### config.mk
export PLATFORM = asap7
export DESIGN_NAME = tdp_req_scheduler
export DESIGN_NICKNAME = d
export VERILOG_FILES = /design/src/rtl/tdp_sched_pkg.sv /design/src/rtl/tdp_skid_buf.sv /design/src/rtl/tdp_req_scheduler.sv
export SDC_FILE = /design/constraint.sdc
export NUM_CORES = 1
export LEC_CHECK = 0
export ABC_CLOCK_PERIOD_IN_PS = 450
export BUFFER_PORTS_ARGS = -buffer_cell BUFx2_ASAP7_75t_R
export CAP_MARGIN = 20
export CELL_PAD_IN_SITES_DETAIL_PLACEMENT = 1
export CELL_PAD_IN_SITES_GLOBAL_PLACEMENT = 2
export CORE_MARGIN = 3
export CORE_UTILIZATION = 38
export CORNER = BC
export DETAILED_ROUTE_END_ITERATION = 8
export PLACE_DENSITY_LB_ADDON = 0.08
export SLEW_MARGIN = 20
export SYNTH_ARGS = -nofsm -noshare
export SYNTH_HDL_FRONTEND = slang
export SYNTH_SLANG_ARGS = --single-unit
### constraint.sdc
# times in ps, capacitances in fF
create_clock -name clk -period 450 [get_ports clk]
set_input_delay 45 -clock clk [delete_from_list [all_inputs] [get_ports clk]]
set_output_delay 45 -clock clk [all_outputs]
set_load 3 [all_outputs]
### src/rtl/tdp_sched_pkg.sv
// ---------------------------------------------------------------------------
// tdp_sched_pkg
// Shared definitions for the two-port RAM request scheduler.
//   STALL_W : width of the anti-starvation stall counter (MAX_STALL <= 15)
//   COLL_W  : width of the saturating collision counter
//   arb_e   : per-cycle arbitration outcome of the issue stage
// The request struct depends on the instantiating module's ABITS/WIDTH and
// is therefore declared inside tdp_req_scheduler.
// ---------------------------------------------------------------------------
package tdp_sched_pkg;

    localparam int STALL_W = 4;
    localparam int COLL_W  = 16;

    typedef enum logic [1:0] {
        ARB_FREE   = 2'd0,  // no write/write collision, both heads may issue
        ARB_B_WINS = 2'd1,  // collision, B issues and A is held
        ARB_A_WINS = 2'd2   // collision after MAX_STALL stalls, A issues
    } arb_e;

endpackage

### src/rtl/tdp_skid_buf.sv
// ---------------------------------------------------------------------------
// tdp_skid_buf
// Two-entry valid/ready request buffer. in_ready is registered and equals
// "buffer not full"; it is low during reset and rises on the first clock
// after release.
// Ports:
//   clk, rst_n          clock, asynchronous active-low reset
//   in_valid/in_ready   upstream handshake, in_data is the pushed word
//   out_valid           buffer holds at least one entry (head is valid)
//   out_pop             consume the head this cycle
//   out_data            head entry
// ---------------------------------------------------------------------------
module tdp_skid_buf #(
    parameter int DW = 8
) (
    input  logic          clk,
    input  logic          rst_n,
    input  logic          in_valid,
    output logic          in_ready,
    input  logic [DW-1:0] in_data,
    output logic          out_valid,
    input  logic          out_pop,
    output logic [DW-1:0] out_data
);

    logic [DW-1:0] mem [2];
    logic          wr_ptr;
    logic          rd_ptr;
    logic [1:0]    count;
    logic [1:0]    count_nxt;
    logic          push;
    logic          pop;

    assign push      = in_valid & in_ready;
    assign pop       = out_pop & (count != 2'd0);
    assign out_valid = (count != 2'd0);
    assign out_data  = mem[rd_ptr];

    always_comb begin
        count_nxt = count;
        if (push && !pop)
            count_nxt = count + 2'd1;
        else if (pop && !push)
            count_nxt = count - 2'd1;
    end

    always_ff @(posedge clk or negedge rst_n) begin
        if (!rst_n) begin
            count    <= 2'd0;
            wr_ptr   <= 1'b0;
            rd_ptr   <= 1'b0;
            in_ready <= 1'b0;
        end else begin
            count    <= count_nxt;
            // ready looks one cycle ahead so it drops right after the
            // second entry is written
            in_ready <= (count_nxt != 2'd2);
            if (push)
                wr_ptr <= ~wr_ptr;
            if (pop)
                rd_ptr <= ~rd_ptr;
        end
    end

    // storage carries no reset: occupancy alone decides what is valid
    always_ff @(posedge clk) begin
        if (push)
            mem[wr_ptr] <= in_data;
    end

endmodule

### src/rtl/tdp_req_scheduler.sv
// ---------------------------------------------------------------------------
// tdp_req_scheduler
// Schedules read/write requests from clients A and B onto a two-port RAM.
// Same-address write/write collisions go to B unless A has been stalled
// MAX_STALL consecutive times, in which case A goes first. Read data comes
// back one cycle after rden_* as rsp_valid_*/rsp_data_*.
// Ports:
//   clk, rst_n                      clock, asynchronous active-low reset
//   req_valid_*/req_ready_*         request handshake per client
//   req_we_*, req_addr_*, req_wdata_*  request payload
//   wren_*, rden_*, addr_*, wdata_* registered RAM pins
//   rdata_*                         RAM read data (1 cycle after rden_*)
//   rsp_valid_*, rsp_data_*         read response per client
//   collisions                      saturating write/write collision count
// ---------------------------------------------------------------------------
module tdp_req_scheduler
    import tdp_sched_pkg::*;
#(
    parameter int ABITS     = 12,
    parameter int WIDTH     = 72,
    parameter int MAX_STALL = 4
) (
    input  logic              clk,
    input  logic              rst_n,
    input  logic              req_valid_a,
    output logic              req_ready_a,
    input  logic              req_we_a,
    input  logic [ABITS-1:0]  req_addr_a,
    input  logic [WIDTH-1:0]  req_wdata_a,
    input  logic              req_valid_b,
    output logic              req_ready_b,
    input  logic              req_we_b,
    input  logic [ABITS-1:0]  req_addr_b,
    input  logic [WIDTH-1:0]  req_wdata_b,
    output logic              wren_a,
    output logic              rden_a,
    output logic [ABITS-1:0]  addr_a,
    output logic [WIDTH-1:0]  wdata_a,
    output logic              wren_b,
    output logic              rden_b,
    output logic [ABITS-1:0]  addr_b,
    output logic [WIDTH-1:0]  wdata_b,
    input  logic [WIDTH-1:0]  rdata_a,
    input  logic [WIDTH-1:0]  rdata_b,
    output logic              rsp_valid_a,
    output logic [WIDTH-1:0]  rsp_data_a,
    output logic              rsp_valid_b,
    output logic [WIDTH-1:0]  rsp_data_b,
    output logic [COLL_W-1:0] collisions
);

    typedef struct packed {
        logic             we;
        logic [ABITS-1:0] addr;
        logic [WIDTH-1:0] wdata;
    } req_t;

    localparam int                 REQ_W       = $bits(req_t);
    localparam logic [STALL_W-1:0] MAX_STALL_C = STALL_W'(MAX_STALL);

    function automatic logic [COLL_W-1:0] sat_inc(input logic [COLL_W-1:0] v);
        return (v == {COLL_W{1'b1}}) ? v : v + 1'b1;
    endfunction

    req_t               in_a;
    req_t               in_b;
    req_t               head_a_p0;
    req_t               head_b_p0;
    logic               vld_a_p0;
    logic               vld_b_p0;
    logic               coll_p0;
    arb_e               arb_p0;
    logic               issue_a_p0;
    logic               issue_b_p0;
    logic [STALL_W-1:0] stall_cnt;

    assign in_a = {req_we_a, req_addr_a, req_wdata_a};
    assign in_b = {req_we_b, req_addr_b, req_wdata_b};

    tdp_skid_buf #(.DW(REQ_W)) u_buf_a (
        .clk       (clk),
        .rst_n     (rst_n),
        .in_valid  (req_valid_a),
        .in_ready  (req_ready_a),
        .in_data   (in_a),
        .out_valid (vld_a_p0),
        .out_pop   (issue_a_p0),
        .out_data  (head_a_p0)
    );

    tdp_skid_buf #(.DW(REQ_W)) u_buf_b (
        .clk       (clk),
        .rst_n     (rst_n),
        .in_valid  (req_valid_b),
        .in_ready  (req_ready_b),
        .in_data   (in_b),
        .out_valid (vld_b_p0),
        .out_pop   (issue_b_p0),
        .out_data  (head_b_p0)
    );

    // ---- p0: issue stage, arbitration over the two buffer heads ----
    // Only write/write to one address conflicts; every other same-address
    // mix issues both ports and leaves the outcome to the RAM.
    assign coll_p0 = vld_a_p0 && vld_b_p0 && head_a_p0.we && head_b_p0.we &&
                     (head_a_p0.addr == head_b_p0.addr);

    always_comb begin
        arb_p0 = ARB_FREE;
        if (coll_p0)
            arb_p0 = (stall_cnt == MAX_STALL_C) ? ARB_A_WINS : ARB_B_WINS;
    end

    assign issue_a_p0 = vld_a_p0 && (arb_p0 != ARB_B_WINS);
    assign issue_b_p0 = vld_b_p0 && (arb_p0 != ARB_A_WINS);

    // ---- p1: registered RAM pins, stall and collision counters ----
    always_ff @(posedge clk or negedge rst_n) begin
        if (!rst_n) begin
            wren_a      <= 1'b0;
            rden_a      <= 1'b0;
            addr_a      <= '0;
            wdata_a     <= '0;
            wren_b      <= 1'b0;
            rden_b      <= 1'b0;
            addr_b      <= '0;
            wdata_b     <= '0;
            stall_cnt   <= '0;
            collisions  <= '0;
            rsp_valid_a <= 1'b0;
            rsp_valid_b <= 1'b0;
        end else begin
            wren_a <= issue_a_p0 &  head_a_p0.we;
            rden_a <= issue_a_p0 & ~head_a_p0.we;
            wren_b <= issue_b_p0 &  head_b_p0.we;
            rden_b <= issue_b_p0 & ~head_b_p0.we;
            if (issue_a_p0) begin
                addr_a  <= head_a_p0.addr;
                wdata_a <= head_a_p0.wdata;
            end
            if (issue_b_p0) begin
                addr_b  <= head_b_p0.addr;
                wdata_b <= head_b_p0.wdata;
            end
            // never exceeds MAX_STALL: reaching it forces A to issue
            if (issue_a_p0)
                stall_cnt <= '0;
            else if (coll_p0)
                stall_cnt <= stall_cnt + 1'b1;
            if (coll_p0)
                collisions <= sat_inc(collisions);
            // ---- p2: response strobe, RAM read data lands this cycle ----
            rsp_valid_a <= rden_a;
            rsp_valid_b <= rden_b;
        end
    end

    assign rsp_data_a = rsp_valid_a ? rdata_a : '0;
    assign rsp_data_b = rsp_valid_b ? rdata_b : '0;

endmodule

==> results of run 1 <==
==> placed cells by master (no fill, tap or decap), drive strengths merged <==
cell type / n
AOI21: 7
XNOR2: 31
AND2: 184
CKINVDC: 2
DFFHQN: 340
OA211: 74
OR2: 3
AOI22: 1
NOR3: 1
AND4: 5
OR3: 11
INV: 277
AO22: 1
AND3: 9
AO21: 524
DFFASRHQN: 204
BUF: 1307
OR5: 2
NAND2: 234
NOR2: 356
TIEHI: 204
OAI21: 8
OA21: 83
AND5: 1
OR4: 11
==> Yosys cell counts <==
cell type    instances  area [sq um]
NOR2x1             356          31.1
DFFASRHQNx1        204          77.3
OA21x2              83          8.47
AND2x2             184          16.1
TIEHIx1              1        0.0437
OA211x2             74          8.63
OR3x1               11         0.962
INVx2                2         0.117
OR5x1                2         0.233
BUFx4f               2         0.233
OR2x2                3         0.262
BUFx6f               4         0.583
BUFx2              147          10.7
AOI21x1              7         0.816
NAND2x1            234          20.5
XNOR2x1              2         0.350
XNOR2x2             29          4.65
INVx1              271          11.9
AND4x1               5         0.510
BUFx3               14          1.22
AND5x1               1         0.117
AO21x1             524          45.8
AO22x1               1         0.131
DFFHQNx1           340          99.1
AOI22x1              1         0.146
NOR3x1               1         0.160
OR4x1               11          1.12
AND3x1               9         0.787
OAI21x1              8         0.933
==> kinds of logic (layout without fill, tap and decap cells) <==
| group | Yosys count | count (layout) | share of synthesized area, % |
|---|---|---|---|
| AND/OR/NAND/NOR | 817 | 817 | 20.9 |
| AO/OA/AOI/OAI | 698 | 698 | 18.9 |
| flip-flops | 544 | 544 | 51.4 |
| buffers and inverters | 440 | 1586 | 7.21 |
| XOR/XNOR | 31 | 31 | 1.46 |
| other | 1 | 204 | 0.0127 |
==> through the flow <==
| step | util, % | setup slack, ps | area, sq um |
|---|---|---|---|
| after detailed placement | 44.8 | 85.8 | 399 |
| after CTS | 51.0 | 78.6 | 454 |
| after global placement | 44.8 | 89.0 | 399 |
| final | 51.1 | 60.7 | 454 |
| after floorplan | - | 156 | 352 |
| after global routing | 51.1 | 52.8 | 454 |
==> flip-flops by register name, summed over array words and instances, names as in the netlist, 2 cells and up <==
signal,flops
addr_a,12
addr_b,12
collisions,16
stall_cnt,4
u_buf_a.count,2
u_buf_a.mem,170
u_buf_b.count,2
u_buf_b.mem,170
wdata_a,72
wdata_b,72
==> worst paths after layout <==
check | startpoint | end | slack [ps] | depth (start not counted)
max | u_buf_a.rd_ptr$_DFFE_PN0P_ | wdata_a[2]$_DFFE_PN0P_ | 61 | 11
min | req_wdata_b[11] | u_buf_b.mem[1][11]$_DFFE_PP_ | 4 | 4
max reg2reg | u_buf_a.rd_ptr$_DFFE_PN0P_ | wdata_a[2]$_DFFE_PN0P_ | 61 | 11
min reg2reg | rden_a$_DFF_PN0_ | rsp_valid_a$_DFF_PN0_ | 31 | 1
max in group asynchronous | rst_n | wdata_b[34]$_DFFE_PN0P_ | 326 | 4
min in group asynchronous | rst_n | wdata_a[4]$_DFFE_PN0P_ | 11 | 3
==> worst max-delay path, cell delays in order (launching register included) <==
cell	delay (ps)
DFFASRHQNx1	51
BUFx3	32
AND2x2	25
AO21x1	20
XNOR2x2	22
AND4x1	22
AND4x1	23
BUFx3	21
AO21x2	21
BUFx6f	21
AO21x1	26
OA21x2	16
==> power breakdown <==
part / leakage, nW / switching [mW] / internal [mW] / total (mW)
Sequential: 76.7 / 0.586 / 3.35 / 3.94
Clock: 12.8 / 0.666 / 0.793 / 1.46
Combinational: 160 / 2.56 / 2.57 / 5.13
Total: 249 / 3.82 / 6.71 / 10.5
==> layer usage <==
metal / vias up / global-route usage, % / wire, um / part of all wire (%)
M2: 15000 / 19.9 / 4020 / 34
M7: - / 0 / 0 / 0
M6: 0 / 0 / 0 / 0
M3: 1353 / 21.3 / 5500 / 47
M1: 10500 / - / - / -
M5: 0 / 3.36 / 683 / 5.9
M4: 377 / 5.94 / 1460 / 13
==> what timing repair did <==
item                                   CTS  global route
hold buffers                           562             9
endpoints found under the hold margin  396            11
gates resized for setup                  0             0
==> area by class of cell <==
cell class                 count  area, sq um
clock inverter                 6         1.01
fill                        6386          436
tie                          204         8.92
timing repair buffer        1257         93.1
tap                          276         8.05
sequential                   544          176
inverter                     273         12.0
clock buffer                  50         12.6
multi-input combinational   1546          142
==> impl_results.md, run 1 <==
- Input/output buffers: 653
- Via count: 27200
- CORE AREA: 890 sq um
- Wire length of the first global-routing pass: 16700 um
- Setup repair after global routing missed its margin: false
- Non-Filler Instances: 4156
- Antenna-violating nets left: 0
- Pwr per Cell Area: 23200 nW/um^2
- Setup Buffers After CTS: 0
- 1st-iter DRT viols: 439
- Top Ports: 654
- Actual slew at the worst max-slew pin: 216 ps
- Worst Hold Class: in2reg
- Post-Place Cells: 3529
- Post-Syn Area: 343 sq um
- Mean Syn Cell Area: 0.136 sq um
- Setup_tns: 0 ps
- Worst path arrival time: 450 ps
- CTS Buf Count: 30
- Die Span X: 36.0 um
- Vias per inst: 6.55
- Drt first pass iters: 4
- Die H: 36.0 um
- Seq cells post-synth: 544
- Hpwl dp: 8550 um
- CTS Buffer Depth: 3
- Fmax: 2570 MHz
- Clk sinks: 544
- Die ar.: 1300 sq um
- Yosys cell types: 29
- Inserted Diodes: 0
- Clock slew seen by the registers of the worst setup and hold paths: 16 ps
- H-Tree Depth: 1
- Slew margin rel.: 32.6%
- Post-route total power: 10.5 mW
- Fraction of layout cells with a size suffix above 1: 43.7%
- Clock Skews: 10.3 ps
- Row count: 110
- Final wirelength: 11700 um
- CP endpoint kind: flip-flop
- Final min period: 389 ps
- Layout Nets: 4174
- Largest net degree at the start of global routing: 77
- Peak VDD IR: 7890 uV
- Final setup viols: 0
- CTS tree: done
- Gr ovfl total: 0
- Status: finished clean
- Max-cap violations: 0
- Drt wl/cell: 2.81 um
- Worst-path maximum fanout: 75
- Crit path launch type: flip-flop
- Critical Path RT: 511 ps
- Area grow syn2layout: 32.4%
- Post-synthesis sequential area ratio: 51.4%
- WS Path Type: reg2reg
- Syn Inst Count: 2531
- Final max-slew violation count: 0
- RD Place Congestion: 0.603
- Crit share post-route: 86.5%
- Initial Util: 38.5%
- Leakage: 249 nW
- Vias in the first global route: 26200
- # DRC: 0
- Hold_ws: 3.53 ps
- Global Route Usage Sum: 10.3%
- Clock Latency Late Sink: 80 ps
- Ys Warns: 1
- CTS root buffer: BUFx8
- Fin. Hold Viols: 0
Power figures use the tool's default switching activity.
==> inputs of run 2 (changes only) <==
--- a/config.mk
+++ b/config.mk
@@ -14,6 +14,7 @@
 export CORE_UTILIZATION = 38
 export CORNER = BC
 export DETAILED_ROUTE_END_ITERATION = 8
+export HOLD_SLACK_MARGIN = 8.0
 export PLACE_DENSITY_LB_ADDON = 0.08
 export SLEW_MARGIN = 20
 export SYNTH_ARGS = -nofsm -noshare
==> run 2 against run 1 <==
  * First-iteration DRC count unchanged
  * Clock power about the same
  * Non-clock buffer count grew 155
  * Sequential power about the same
  * Maximum frequency is 0.16% higher
  * Hold slack better by 10 ps
  * Critical path type unchanged
  * Largest power group unchanged
==> impl_results.md, run 2 (same netlist as run 1, synthesis figures left out) <==
- Status: finished clean
- Row count: 110 (unchanged)
- R2R setup slack: 61 ps (about the same)
- H-Tree Depth: 1 (unchanged)
- Setup repair after global routing missed its margin: false
- Fmax: 2570 MHz (+0.16%)
- CP endpoint kind: flip-flop
- Setup_tns: 0 ps (unchanged)
- Slew margin rel.: 30.7% (-1.9 points)
- Final min period: 389 ps (-0.608 ps)
- Via count: 28000 (+2.7%)
- Clock Skews: 10.4 ps (+0.0828 ps)
- Area grow syn2layout: 35.7%
- Fin. Hold Viols: 0 (unchanged)
- 1st-iter DRT viols: 439 (unchanged)
- Input/output buffers: 653 (unchanged)
- Biggest regs: u_buf_a.mem: 170 flops, u_buf_b.mem: 170 flops
- Crit path cell chain: BUFx3 -> AND2x2 -> AO21x1 -> XNOR2x2 -> AND4x1 -> AND4x1 -> BUFx3 -> NAND2x1 -> AND2x2 -> BUFx6f -> OA21x2
- Pwr per Cell Area: 22900 nW/um^2 (-1.2%)
- CP max stage delay: 51 ps (about the same)
- Cell area after layout: 466 sq um (+2.5%)
- Most frequent cells in the layout: 1384 x BUFx2, 523 x AO21x1, 354 x NOR2x1
- Logic pwr share: 49.4% (+0.6 points)
- Non-Filler Instances: 4311 (+3.7%)
- Worst path top cell family by delay: simple AND/OR/NAND/NOR gates
- Reg2reg path depth: 11 (unchanged)
- Hold_buf cts: 719 (+28%)
- CORE AREA: 890 sq um (unchanged)
- P_int: 6.80 mW (+1.4%)
- Final setup viols: 0 (unchanged)
- Clock slew seen by the registers of the worst setup and hold paths: 16 ps (about the same)
- Power share of the clock group: 13.7% (-0.2 points)
- Clock Latency Late Sink: 80 ps (about the same)
- Initial Util: 38.5% (unchanged)
- Launching point of the worst reg2reg path: u_buf_a.rd_ptr$_DFFE_PN0P_
- Worst-path maximum fanout: 58 (-23%)
- Post-Place Cells: 3529 (unchanged)
- Top Ports: 654 (unchanged)
- RD Place Congestion: 0.603 (unchanged)
- Sw Share: 36.2% (-0.066 points)
- Cell area after placement: 399 sq um (unchanged)
- Final wirelength: 12000 um (+3.0%)
- Sw Pwr: 3.86 mW (+1.1%)
- Drt first pass iters: 4 (unchanged)
- Antenna-violating nets left: 0 (unchanged)
- Crit share post-route: 86.4% (-0.14 points)
- CTS root buffer: BUFx8
- Worst hold path stage count: 5 (+1)
- Wire length of the first global-routing pass: 17200 um (+3.0%)
- Crit path max-delay cell type: DFFASRHQNx1
- Worst Hold Class: in2reg
- Max-cap violations: 0 (unchanged)
- Post-route total power: 10.7 mW (+1.3%)
- Peak VDD IR: 7950 uV (+0.77%)
- Final max-slew violation count: 0 (unchanged)
- Post-CTS Resized: 0 (unchanged)
- Actual slew at the worst max-slew pin: 222 ps (+5.99 ps)
- Leakage: 256 nW (+2.7%)
- Fraction of layout cells with a size suffix above 1: 45.8% (+2.2 points)
- Crit path launch type: flip-flop
- CTS Buffer Depth: 3 (unchanged)
- Flop pwr share: 36.9% (-0.5 points)
- Layout Nets: 4329 (+3.7%)
- Global Route Usage Sum: 10.6% (+0.30 points)
- Buf+Inv Stages, Crit Path: 3 (unchanged)
- Worst path arrival time: 458 ps (+7 ps)
- Inserted Diodes: 0 (unchanged)
- Hpwl dp: 8550 um (unchanged)
- Largest net degree at the start of global routing: 77 (unchanged)
- Vias in the first global route: 27000 (+2.9%)
- Die ar.: 1300 sq um (unchanged)
- Critical Path RT: 519 ps (+8 ps)
- WS Path Type: reg2reg
- # DRC: 0 (unchanged)
- Vias per inst: 6.48 (-0.97%)
- Setup Buffers After CTS: 0 (unchanged)
- Commonest non-fill, non-tap cell in the layout: BUFx2
- Hold Path Sink: u_buf_b.mem[1][6]$_DFFE_PP_
- Clk sinks: 544 (unchanged)
- Die Span X: 36.0 um (unchanged)
- CTS tree: done
- Die H: 36.0 um (unchanged)
- Drt wl/cell: 2.79 um (-0.75%)
- Reg2reg end: wdata_a[21]$_DFFE_PN0P_
- CTS Buf Count: 30 (unchanged)
- Gr ovfl total: 0 (unchanged)
- Worst hold start: req_wdata_b[6]
run 2: worst max-delay path by stage:
| stage | endpoint | slack [ps] | from | depth (start not counted) |
|---|---|---|---|---|
| 3_5_place_dp | wdata_a[13]$_DFFE_PN0P_ | 86 | u_buf_a.rd_ptr$_DFFE_PN0P_ | 11 |
| 3_3_place_gp | wdata_a[13]$_DFFE_PN0P_ | 89 | u_buf_a.rd_ptr$_DFFE_PN0P_ | 11 |
| 6_report | wdata_a[21]$_DFFE_PN0P_ | 61 | u_buf_a.rd_ptr$_DFFE_PN0P_ | 11 |
| 5_1_grt | wdata_a[4]$_DFFE_PN0P_ | 52 | u_buf_a.rd_ptr$_DFFE_PN0P_ | 11 |
| 4_1_cts | wdata_a[19]$_DFFE_PN0P_ | 79 | u_buf_a.rd_ptr$_DFFE_PN0P_ | 11 |
| 2_1_floorplan | addr_b[10]$_DFFE_PN0P_ | 156 | u_buf_a.rd_ptr$_DFFE_PN0P_ | 12 |
run 2: power groups by stage:
| stage | combinational [mW] | clock [mW] | sequential (mW) |
|---|---|---|---|
| 6_report | 5.27 | 1.46 | 3.94 |
| 5_1_grt | 5.54 | 1.53 | 3.98 |
| 4_1_cts | 5.28 | 1.48 | 3.94 |
| 3_5_place_dp | 4.84 | 0 | 3.99 |
| 3_3_place_gp | 4.79 | 0 | 3.98 |
| 2_1_floorplan | 3.88 | 0 | 3.92 |
run 2: per-layer routing:
layer  global-route usage [%]  wire [um]  up-vias
M1                          -          -    10800
M2                       20.7       4160    15400
M3                       22.1       5700     1391
M4                       5.83       1490      379
M5                       3.22        677        0
M6                          0          0        0
M7                          0          0        -
run 2: area by class of cell:
class	count	area, sq um
tap	276	8.05
tie	204	8.92
clock buffer	50	12.6
clock inverter	6	1.01
fill	6496	424
multi-input combinational	1546	142
timing repair buffer	1412	104
inverter	273	12.0
sequential	544	176
run 2: metrics by stage:
stage / setup WS, ps / utilization, % / hold slack, ps
after detailed placement: 85.8 / 44.8 / 33.7
after floorplan: 156 / - / 28.1
after global placement: 89.0 / 44.8 / 33.5
final: 61.3 / 52.3 / 13.8
after global routing: 51.6 / 52.3 / 9.42
after CTS: 78.6 / 52.3 / -16.5
run 2: tightest hold or removal path: stages:
cell and delay [ps]:
BUFx2 10, BUFx2 12, BUFx2 12, BUFx2 13, AO21x1 14
==> inputs of run 3 (changes only) <==
--- a/config.mk
+++ b/config.mk
@@ -16,6 +16,7 @@
 export DETAILED_ROUTE_END_ITERATION = 8
 export HOLD_SLACK_MARGIN = 8.0
 export PLACE_DENSITY_LB_ADDON = 0.08
+export RECOVER_POWER = 25
 export SLEW_MARGIN = 20
 export SYNTH_ARGS = -nofsm -noshare
 export SYNTH_HDL_FRONTEND = slang
==> run 3 against run 2 <==
  * The flow now finishes with violations (max-capacitance violations, max-slew violations)
  * First-iteration DRC count fell by 13%
  * Sequential share of layout area rose by 0.052 points
  * Worst setup slack got worse by 1.9 ps
  * Critical endpoint unchanged
  * Hold slack improved by 0.52 ps
  * Highest routed layer unchanged
  * Clock power barely moved
  * Via count barely moved
==> impl_results.md, run 3 (same netlist as run 1, synthesis figures left out) <==
- Setup repair after global routing missed its margin: false
- Failing checks: max-capacitance violations, max-slew violations
- Sw Pwr: 3.85 mW (about the same)
- RD Place Congestion: 0.603 (unchanged)
- Initial Util: 38.5% (unchanged)
- Drt first pass iters: 4 (unchanged)
- Most frequent cells in the layout: 1391 x BUFx2, 523 x AO21x1, 356 x NOR2x1
- CP max stage delay: 51 ps (about the same)
- Buf+Inv Stages, Crit Path: 3 (unchanged)
- Crit path launch type: flip-flop
- Logic pwr share: 49.4% (about the same)
- Top Ports: 654 (unchanged)
- Slew margin rel.: -44.7% (-75 points)
- Peak VDD IR: 7930 uV (-0.21%)
- CTS tree: done
- Commonest non-fill, non-tap cell in the layout: BUFx2
- Power share of the clock group: 13.7% (about the same)
- Wire length of the first global-routing pass: 17200 um (unchanged)
- Vias per inst: 6.49 (about the same)
- Cell area after layout: 465 sq um (-0.14%)
- Clock Skews: 10.6 ps (+0.156 ps)
- Antenna-violating nets left: 0 (unchanged)
- Layout Nets: 4329 (unchanged)
- CTS root buffer: BUFx8
- Worst Hold Class: in2reg
- Worst-path maximum fanout: 58 (unchanged)
- WS Path Type: reg2reg
- Drt wl/cell: 2.79 um (about the same)
- 1st-iter DRT viols: 384 (-13%)
- Hold_ws: 14.3 ps (+0.516 ps)
- DP Worst Slack: 85.8 ps (unchanged)
- CORE AREA: 890 sq um (unchanged)
- Sw Share: 36.1% (-0.059 points)
- # DRC: 0 (unchanged)
- Hpwl dp: 8550 um (unchanged)
- Final min period: 391 ps (+1.90 ps)
- Biggest regs: u_buf_a.mem: 170 flops, u_buf_b.mem: 170 flops
- Max-cap violations: 1 (+1)
- Input/output buffers: 653 (unchanged)
- CTS Buffer Depth: 3 (unchanged)
- WL M2: 4140 um (-0.43%)
- Final max-slew violation count: 61 (+61)
- H-Tree Depth: 1 (unchanged)
- Post-CTS Resized: 0 (unchanged)
- Largest net degree at the start of global routing: 77 (unchanged)
- Cell area after placement: 399 sq um (unchanged)
- Crit path cell chain: BUFx3 -> AND2x2 -> AO21x1 -> XNOR2x2 -> AND4x1 -> AND4x1 -> BUFx3 -> NAND2x1 -> AND2x2 -> BUFx6f -> OA21x2
- Clock slew seen by the registers of the worst setup and hold paths: 16 ps (about the same)
- Worst path top cell family by delay: simple AND/OR/NAND/NOR gates
- Gr ovfl total: 0 (unchanged)
- WL M4: 1490 um (+0.13%)
- Status: finished with violations
- Leakage: 255 nW (-0.28%)
- DR WL M3: 5700 um (+0.12%)
- Worst path arrival time: 460 ps (+2 ps)
- Via count: 28000 (+0.043%)
- P_int: 6.82 mW (+0.18%)
- Hold_buf cts: 719 (unchanged)
- Actual slew at the worst max-slew pin: 463 ps (+241 ps)
- Post-route total power: 10.7 mW (about the same)
- Clk sinks: 544 (unchanged)
- Flop pwr share: 36.9% (about the same)
- Global Route Usage Sum: 10.6% (unchanged)
- Critical Path RT: 519 ps (about the same)
- Crit path max-delay cell type: DFFASRHQNx1
- PnR worst setup slack: 59.4 ps (-1.90 ps)
- Fin. Hold Viols: 0 (unchanged)
- Inserted Diodes: 0 (unchanged)
- Die ar.: 1300 sq um (unchanged)
- Setup_tns: 0 ps (unchanged)
- Final setup viols: 0 (unchanged)
- CTS Buf Count: 30 (unchanged)
- Die H: 36.0 um (unchanged)
- Crit share post-route: 86.8% (+0.42 points)
- Setup Buffers After CTS: 0 (unchanged)
- Fraction of layout cells with a size suffix above 1: 45.7% (-0.074 points)
- Row count: 110 (unchanged)
- Area grow syn2layout: 35.6%
- Vias in the first global route: 27000 (unchanged)
- Final wirelength: 12000 um (about the same)
- Fmax: 2560 MHz (-0.49%)
- Die Span X: 36.0 um (unchanged)
- Pwr per Cell Area: 22900 nW/um^2 (+0.22%)
- CP endpoint kind: flip-flop
- Clock Latency Late Sink: 81 ps (about the same)
run 3: metrics by stage:
| step | utilization [%] | instances |
|---|---|---|
| after global placement | 44.8 | 3529 |
| after global routing | 52.2 | 4311 |
| after floorplan | - | 2734 |
| final | 52.2 | 4311 |
| after detailed placement | 44.8 | 3529 |
| after CTS | 52.3 | 4304 |
run 3: worst register-to-register path, stage by stage (launching register included):
cell         delay (ps)
DFFASRHQNx1          51
BUFx3                32
AND2x2               32
AO21x1               20
XNOR2x2              22
AND4x1               22
AND4x1               23
BUFx3                22
NAND2x1              20
AND2x2               37
BUFx6f               35
OA21x2               66
run 3: worst paths after layout:
kind,start,endpoint,slack [ps],cells after the start
max,u_buf_a.rd_ptr$_DFFE_PN0P_,wdata_a[21]$_DFFE_PN0P_,59,11
max in group asynchronous,rst_n,wdata_b[34]$_DFFE_PN0P_,280,6
min in group asynchronous,rst_n,wdata_a[70]$_DFFE_PN0P_,23,5
min,req_wdata_b[6],u_buf_b.mem[1][6]$_DFFE_PP_,14,5
max reg2reg,u_buf_a.rd_ptr$_DFFE_PN0P_,wdata_a[21]$_DFFE_PN0P_,59,11
min reg2reg,rden_a$_DFF_PN0_,rsp_valid_a$_DFF_PN0_,31,1
run 3: cell type report:
| class | instances | area [sq um] |
|---|---|---|
| Fill cell | 6492 | 425 |
| Tie cell | 204 | 8.92 |
| Sequential cell | 544 | 176 |
| Multi-Input combinational cell | 1546 | 142 |
| Timing Repair Buffer | 1412 | 104 |
| Inverter | 273 | 12.0 |
| Clock inverter | 6 | 1.01 |
| Tap cell | 276 | 8.05 |
| Clock buffer | 50 | 12.6 |
run 3: per-layer routing:
| layer | part of all wire [%] | vias to the layer above | track usage [%] |
|---|---|---|---|
| M1 | - | 10800 | - |
| M2 | 34 | 15400 | 20.7 |
| M3 | 47 | 1428 | 22.1 |
| M4 | 12 | 386 | 5.83 |
| M5 | 5.7 | 0 | 3.22 |
| M6 | 0 | 0 | 0 |
| M7 | 0 | - | 0 |
run 3: power groups by stage:
stage / combinational [mW] / clock [mW] / sequential (mW)
floorplan: 3.88 / 0 / 3.92
global placement: 4.79 / 0 / 3.98
detailed placement: 4.84 / 0 / 3.99
CTS: 5.28 / 1.48 / 3.94
global route: 5.55 / 1.53 / 3.98
finish: 5.27 / 1.46 / 3.94
